$ cat src/rtl/fractal_sync_rx_ctrl.sv
// fractal_sync_rx_ctrl: sequences the left/right rx request FIFOs of one
// fractal-sync tree node. Matching heads (same id and aggregate) are popped
// together, merged into one request and forwarded upward over valid/ready.
// A head that waits unmatched for TIMEOUT cycles is dropped so that a lost
// partner cannot deadlock the node (TIMEOUT = 0 waits forever).
// Optional statistics counters are compiled in with the macro
// FRACTAL_SYNC_RX_CTRL_STATS_EN.
module fractal_sync_rx_ctrl #(
  parameter int unsigned AGGR_W  = 4,
  parameter int unsigned ID_W    = 2,
  parameter int unsigned SRC_W   = 4,
  parameter int unsigned TIMEOUT = 64
) (
  input  logic              clk_i,
  input  logic              rst_ni,
  input  logic              l_empty_i,
  input  logic [AGGR_W-1:0] l_aggr_i,
  input  logic [ID_W-1:0]   l_id_i,
  input  logic [SRC_W-1:0]  l_src_i,
  output logic              l_pop_o,
  input  logic              r_empty_i,
  input  logic [AGGR_W-1:0] r_aggr_i,
  input  logic [ID_W-1:0]   r_id_i,
  input  logic [SRC_W-1:0]  r_src_i,
  output logic              r_pop_o,
  output logic              tx_valid_o,
  input  logic              tx_ready_i,
  output logic [AGGR_W-1:0] tx_aggr_o,
  output logic [ID_W-1:0]   tx_id_o,
  output logic [SRC_W-1:0]  tx_src_o,
  output logic              error_timeout_o,
`ifdef FRACTAL_SYNC_RX_CTRL_STATS_EN
  output logic [31:0]       sync_cnt_o,
  output logic [15:0]       drop_cnt_o,
`endif
  output logic              busy_o
);

  localparam int unsigned CNT_W = (TIMEOUT == 0) ? 1 : $clog2(TIMEOUT + 1);
  localparam logic [CNT_W-1:0] CNT_MAX = CNT_W'(TIMEOUT);

  typedef enum logic [1:0] {IDLE, WAIT, SEND} state_e;

  state_e             state_q;
  logic [CNT_W-1:0]   cnt_q;
  logic [AGGR_W-1:0]  aggr_q;
  logic [ID_W-1:0]    id_q;
  logic [SRC_W-1:0]   src_q;

  logic match;
  logic both_empty;
  logic take;
  logic drop;

  // Wait counter increment that sticks at TIMEOUT instead of wrapping.
  function automatic logic [CNT_W-1:0] sat_inc(input logic [CNT_W-1:0] v);
    return (v >= CNT_MAX) ? v : v + CNT_W'(1);
  endfunction

  // Merged sources: every leaf that took part in either child request.
  function automatic logic [SRC_W-1:0] merge_src(input logic [SRC_W-1:0] l,
                                                  input logic [SRC_W-1:0] r);
    return l | r;
  endfunction

  assign match = ~l_empty_i & ~r_empty_i & (l_id_i == r_id_i) & (l_aggr_i == r_aggr_i);
  assign both_empty = l_empty_i & r_empty_i;

  // Pop/drop decode; gated by reset so no FIFO is popped while the node is held in reset.
  always_comb begin
    take = 1'b0;
    drop = 1'b0;
    if (rst_ni) begin
      case (state_q)
        IDLE: take = match;
        WAIT: begin
          if (match) begin
            take = 1'b1;
          end else if (!both_empty && (TIMEOUT != 0) && (cnt_q == CNT_MAX)) begin
            drop = 1'b1;
          end
        end
        default: ;
      endcase
    end
  end

  assign l_pop_o         = (take | drop) & ~l_empty_i;
  assign r_pop_o         = (take | drop) & ~r_empty_i;
  assign error_timeout_o = drop;

  assign tx_valid_o = (state_q == SEND);
  assign busy_o     = (state_q != IDLE);
  assign tx_aggr_o  = aggr_q;
  assign tx_id_o    = id_q;
  assign tx_src_o   = src_q;

  // Controller FSM: pair matching, unmatched-head timeout, upstream handshake.
  always_ff @(posedge clk_i or negedge rst_ni) begin
    if (!rst_ni) begin
      state_q <= IDLE;
      cnt_q   <= '0;
      aggr_q  <= '0;
      id_q    <= '0;
      src_q   <= '0;
    end else begin
      case (state_q)
        IDLE: begin
          if (take) begin
            aggr_q  <= l_aggr_i;
            id_q    <= l_id_i;
            src_q   <= merge_src(l_src_i, r_src_i);
            state_q <= SEND;
          end else if (!both_empty) begin
            cnt_q   <= CNT_W'(1);
            state_q <= WAIT;
          end
        end
        WAIT: begin
          if (take) begin
            aggr_q  <= l_aggr_i;
            id_q    <= l_id_i;
            src_q   <= merge_src(l_src_i, r_src_i);
            cnt_q   <= '0;
            state_q <= SEND;
          end else if (both_empty || drop) begin
            cnt_q   <= '0;
            state_q <= IDLE;
          end else begin
            cnt_q   <= sat_inc(cnt_q);
          end
        end
        SEND: begin
          if (tx_ready_i) state_q <= IDLE;
        end
        default: state_q <= IDLE;
      endcase
    end
  end

`ifdef FRACTAL_SYNC_RX_CTRL_STATS_EN
  // Completed handshakes and timeout drops; both wrap naturally.
  always_ff @(posedge clk_i or negedge rst_ni) begin
    if (!rst_ni) begin
      sync_cnt_o <= '0;
      drop_cnt_o <= '0;
    end else begin
      if (tx_valid_o && tx_ready_i) sync_cnt_o <= sync_cnt_o + 32'd1;
      if (error_timeout_o)          drop_cnt_o <= drop_cnt_o + 16'd1;
    end
  end
`endif

endmodule

$ cat config.mk
export PLATFORM = asap7
export DESIGN_NAME = fractal_sync_rx_ctrl
export DESIGN_NICKNAME = d
export VERILOG_FILES = /design/src/rtl/fractal_sync_rx_ctrl.sv
export SDC_FILE = /design/constraint.sdc
export NUM_CORES = 1
export LEC_CHECK = 0
export BUFFER_PORTS_ARGS = -buffer_cell BUFx2_ASAP7_75t_R
export CELL_PAD_IN_SITES_DETAIL_PLACEMENT = 2
export CELL_PAD_IN_SITES_GLOBAL_PLACEMENT = 2
export CORE_ASPECT_RATIO = 1.4
export CORE_MARGIN = 1
export CORE_UTILIZATION = 30
export CORNER = BC
export DETAILED_ROUTE_END_ITERATION = 16
export PLACE_DENSITY_LB_ADDON = 0.1
export SETUP_SLACK_MARGIN = 20.0
export SKIP_CTS_REPAIR_TIMING = 1
export SYNTH_ARGS = -nofsm -noshare
export SYNTH_HDL_FRONTEND = slang
export SYNTH_SLANG_ARGS = --single-unit
$ cat constraint.sdc
# times in ps, capacitances in fF
create_clock -name clk_i -period 470 [get_ports clk_i]
set_input_delay 0 -clock clk_i [delete_from_list [all_inputs] [get_ports clk_i]]
set_output_delay 0 -clock clk_i [all_outputs]
set_load 3 [all_outputs]
==> out/qor.yml <==
tightest_slew_ps: 114
hold_path_class: "input pin to flip-flop"
antennaDiodeCount: 0
cts-buffers-inserted: 3
die_x_um: 8.50
unrepaired_setup_endpoints_after_global_routing: "false"
timing.setup.tns_ps: 0
detail_route.wirelength_um: 466
total_routed_wire_length_on_the_m2_layer_um: 156
result_of_the_run: "completed"
cpMaxStageDelayCell: "DFFASRHQNx1_ASAP7_75t_R"
grt_overflow: 0
layout_worst_path_cycle_share_pct: 57.3
max_freq_mhz: 3710
routability_congestion_estimate_from_global_placement: 0.496
startpoint_type: "flip-flop"
grt.total_usage_pct: 5.99
cap_viol_max_count: 0
cp_cell_sequence: "AND2x2 > AND5x1 > AOI21x1 > AND3x2 > AO221x2"
wl_per_cell_um: 1.66
worst_path_dominant_cell_family: "simple AND/OR/NAND/NOR gates"
worst-path-buf-inv: 0
die_area_sq_um: 94.3
maxSlewViolCount: 0
power_leakage_nw: 13.1
first_pass_grt_wire_length_um: 691
ant_nets: 0
grt_start_max_net_pins: 22
m4_wirelength_um: 27
placeable_core_region_sq_um: 57.3
critPathMaxStageDelay_ps: 62
finClkSkew_ps: 3.00
tritoncts_num_sinks: 19
place.detailed.instances: 252
detailedPlacementHpwl_um: 352
drc_errors: 0
top_layer_used: "M5"
clock-root-buffer: "BUFx2_ASAP7_75t_R"
total_setup_violations_reported_at_the_end_of_the_flow: 0
critical_setup_path_class: "flip-flop to flip-flop"
peakVddDrop_v: 0.00107
final_period_minus_worst_setup_slack_ps: 269
endpoint_kind: "flip-flop"
tritoncts: "built"
design.final.nets: 241
port-buffer-count: 39
m3_wirelength_um: 254
placement_rows: 33
seq_area_frac_synth_pct: 40.6
vias_in_the_first_global_route: 1531
timing.slew.headroom_pct: 64.5
worstPathRequired_ps: 492
drt_first_iter_violations: 24
worst-r2r-setup-slack_ps: 201
layout.cells.non_filler: 281
syn_area_per_cell_sq_um: 0.133
clk_latency_ps: 34
timing.critical_path.arrival_ps: 291
drt_pre_antenna_iters: 4
htreeDepth: 1
synth.cell_area_sq_um: 17.7
ys.warnings.count: 1
crit_path_max_fanout: 18
viasPerCell: 5.36
layout_cell_share_with_drive_strength_beyond_1_pct: 44.2
synthesized_netlist_cell_count: 133
synth-seq-cells: 19
final-hold-violation-count: 0
clkSlewWorstSetupHoldPaths_ps: 25
syn_to_final_growth_pct: 41.2
start_util_pct: 31.0
synthDistinctLibCells: 28
chipHeight_um: 11.1
p_per_area_nw_per_um2: 5910
num_vias: 1506
ios: 40
clk_path_buf_depth: 2
-- final timing paths --
check / startpoint / end / cells after the start
setup / recovery: state_q[1]$_DFFE_PN0P_ / cnt_q[4]$_DFFE_PN0P_ / 5
hold / removal: l_id_i[0] / tx_id_o[0]$_DFFE_PN0P_ / 4
min in group asynchronous: rst_ni / tx_src_o[3]$_DFFE_PN0P_ / 4
hold reg to reg: tx_src_o[2]$_DFFE_PN0P_ / tx_src_o[2]$_DFFE_PN0P_ / 2
max in group asynchronous: rst_ni / cnt_q[6]$_DFFE_PN0P_ / 4
setup reg to reg: state_q[1]$_DFFE_PN0P_ / cnt_q[4]$_DFFE_PN0P_ / 5
-- cells in the mapped netlist --
| master | number | area [sq um] |
|---|---|---|
| AND2x2_ASAP7_75t_R | 8 | 0.700 |
| AND3x1_ASAP7_75t_R | 2 | 0.175 |
| AND3x2_ASAP7_75t_R | 1 | 0.102 |
| AND4x1_ASAP7_75t_R | 5 | 0.510 |
| AND5x1_ASAP7_75t_R | 4 | 0.467 |
| AO21x1_ASAP7_75t_R | 9 | 0.787 |
| AO221x1_ASAP7_75t_R | 2 | 0.292 |
| AO221x2_ASAP7_75t_R | 3 | 0.481 |
| AO31x2_ASAP7_75t_R | 1 | 0.233 |
| AOI211x1_ASAP7_75t_R | 1 | 0.175 |
| AOI21x1_ASAP7_75t_R | 4 | 0.467 |
| BUFx2_ASAP7_75t_R | 3 | 0.219 |
| BUFx6f_ASAP7_75t_R | 1 | 0.146 |
| DFFASRHQNx1_ASAP7_75t_R | 19 | 7.20 |
| INVx1_ASAP7_75t_R | 22 | 0.962 |
| NAND2x1_ASAP7_75t_R | 10 | 0.875 |
| NAND3x1_ASAP7_75t_R | 1 | 0.160 |
| NOR2x1_ASAP7_75t_R | 12 | 1.05 |
| OA211x2_ASAP7_75t_R | 2 | 0.233 |
| OA21x2_ASAP7_75t_R | 5 | 0.510 |
| OAI21x1_ASAP7_75t_R | 2 | 0.233 |
| OR2x2_ASAP7_75t_R | 2 | 0.175 |
| OR3x1_ASAP7_75t_R | 6 | 0.525 |
| OR4x1_ASAP7_75t_R | 1 | 0.102 |
| OR5x1_ASAP7_75t_R | 1 | 0.117 |
| TIEHIx1_ASAP7_75t_R | 1 | 0.0437 |
| XNOR2x2_ASAP7_75t_R | 3 | 0.481 |
| XOR2x2_ASAP7_75t_R | 2 | 0.321 |
-- cells in the final DEF, fill, tap and decap left out, types with 2 or more instances in the layout --
| cell type | count |
|---|---|
| OAI21x1_ASAP7_75t_R | 2 |
| NOR2x1_ASAP7_75t_R | 12 |
| AND5x1_ASAP7_75t_R | 4 |
| AND4x1_ASAP7_75t_R | 5 |
| OA21x2_ASAP7_75t_R | 5 |
| NAND2x1_ASAP7_75t_R | 10 |
| XNOR2x2_ASAP7_75t_R | 3 |
| XOR2x2_ASAP7_75t_R | 2 |
| BUFx2_ASAP7_75t_R | 68 |
| AND3x1_ASAP7_75t_R | 2 |
| TIEHIx1_ASAP7_75t_R | 19 |
| OR3x1_ASAP7_75t_R | 6 |
| AND2x2_ASAP7_75t_R | 8 |
| OA211x2_ASAP7_75t_R | 2 |
| AO21x1_ASAP7_75t_R | 9 |
| OR2x2_ASAP7_75t_R | 2 |
| INVx1_ASAP7_75t_R | 22 |
| AO221x1_ASAP7_75t_R | 2 |
| AO221x2_ASAP7_75t_R | 3 |
| AOI21x1_ASAP7_75t_R | 4 |
| DFFASRHQNx1_ASAP7_75t_R | 19 |
-- cell families after synthesis --
kind of cell           synth area share [%]
AO/OA/AOI/OAI                          19.2
buffers and inverters                  7.48
XOR/XNOR                               4.52
other                                 0.247
flip-flops                             40.6
AND/OR/NAND/NOR                        27.9
-- metrics by stage --
stage | hold WS, ps | power, W | area, sq um | utilization [%] | setup slack, ps
final | 2.80 | 0.000148 | 25.0 | 43.7 | 201
after global placement | 10.1 | 0.000114 | 22.9 | 40.1 | 208
after detailed placement | 10.4 | 0.000115 | 22.9 | 40.1 | 204
after CTS | -28.3 | 0.000145 | 23.2 | 40.6 | 200
after floorplan | -16.9 | 0.0000987 | 18.5 | - | 268
after global routing | 0.207 | 0.000154 | 25.0 | 43.7 | 191
-- registers in the layout (all words and copies together), names as in the netlist --
signal and count:
tx_src_o 4, tx_aggr_o 4, tx_id_o 2, state_q 2, cnt_q 7
-- layer usage --
| metal | GRT usage, % | up-vias |
|---|---|---|
| M7 | 0 | - |
| M6 | 0 | 0 |
| M5 | 2.90 | 0 |
| M4 | 1.51 | 25 |
| M3 | 13.9 | 59 |
| M2 | 10.5 | 826 |
| M1 | - | 596 |
-- worst min-delay path: stages --
cell and delay [ps]:
BUFx2_ASAP7_75t_R 10, BUFx2_ASAP7_75t_R 13, BUFx2_ASAP7_75t_R 13, AO21x1_ASAP7_75t_R 14
-- layout make-up --
cell class,count,area (sq um)
flip-flops and latches,19,7.20
inverters,22,0.962
fillers,420,32.2
well taps,66,1.92
multi-input cells,87,9.17
repair buffers,64,4.67
tie cells,19,0.831
clock buffers,4,0.292
-- where the power goes --
part | switching, W | internal [W] | leakage, nW | total, W
logic | 0.0000267 | 0.0000282 | 10.7 | 0.0000549
registers | 0.00000653 | 0.0000560 | 2.15 | 0.0000625
clock network | 0.0000191 | 0.0000114 | 0.174 | 0.0000306
total | 0.0000524 | 0.0000955 | 13.1 | 0.000148
Power figures use the tool's default switching activity.
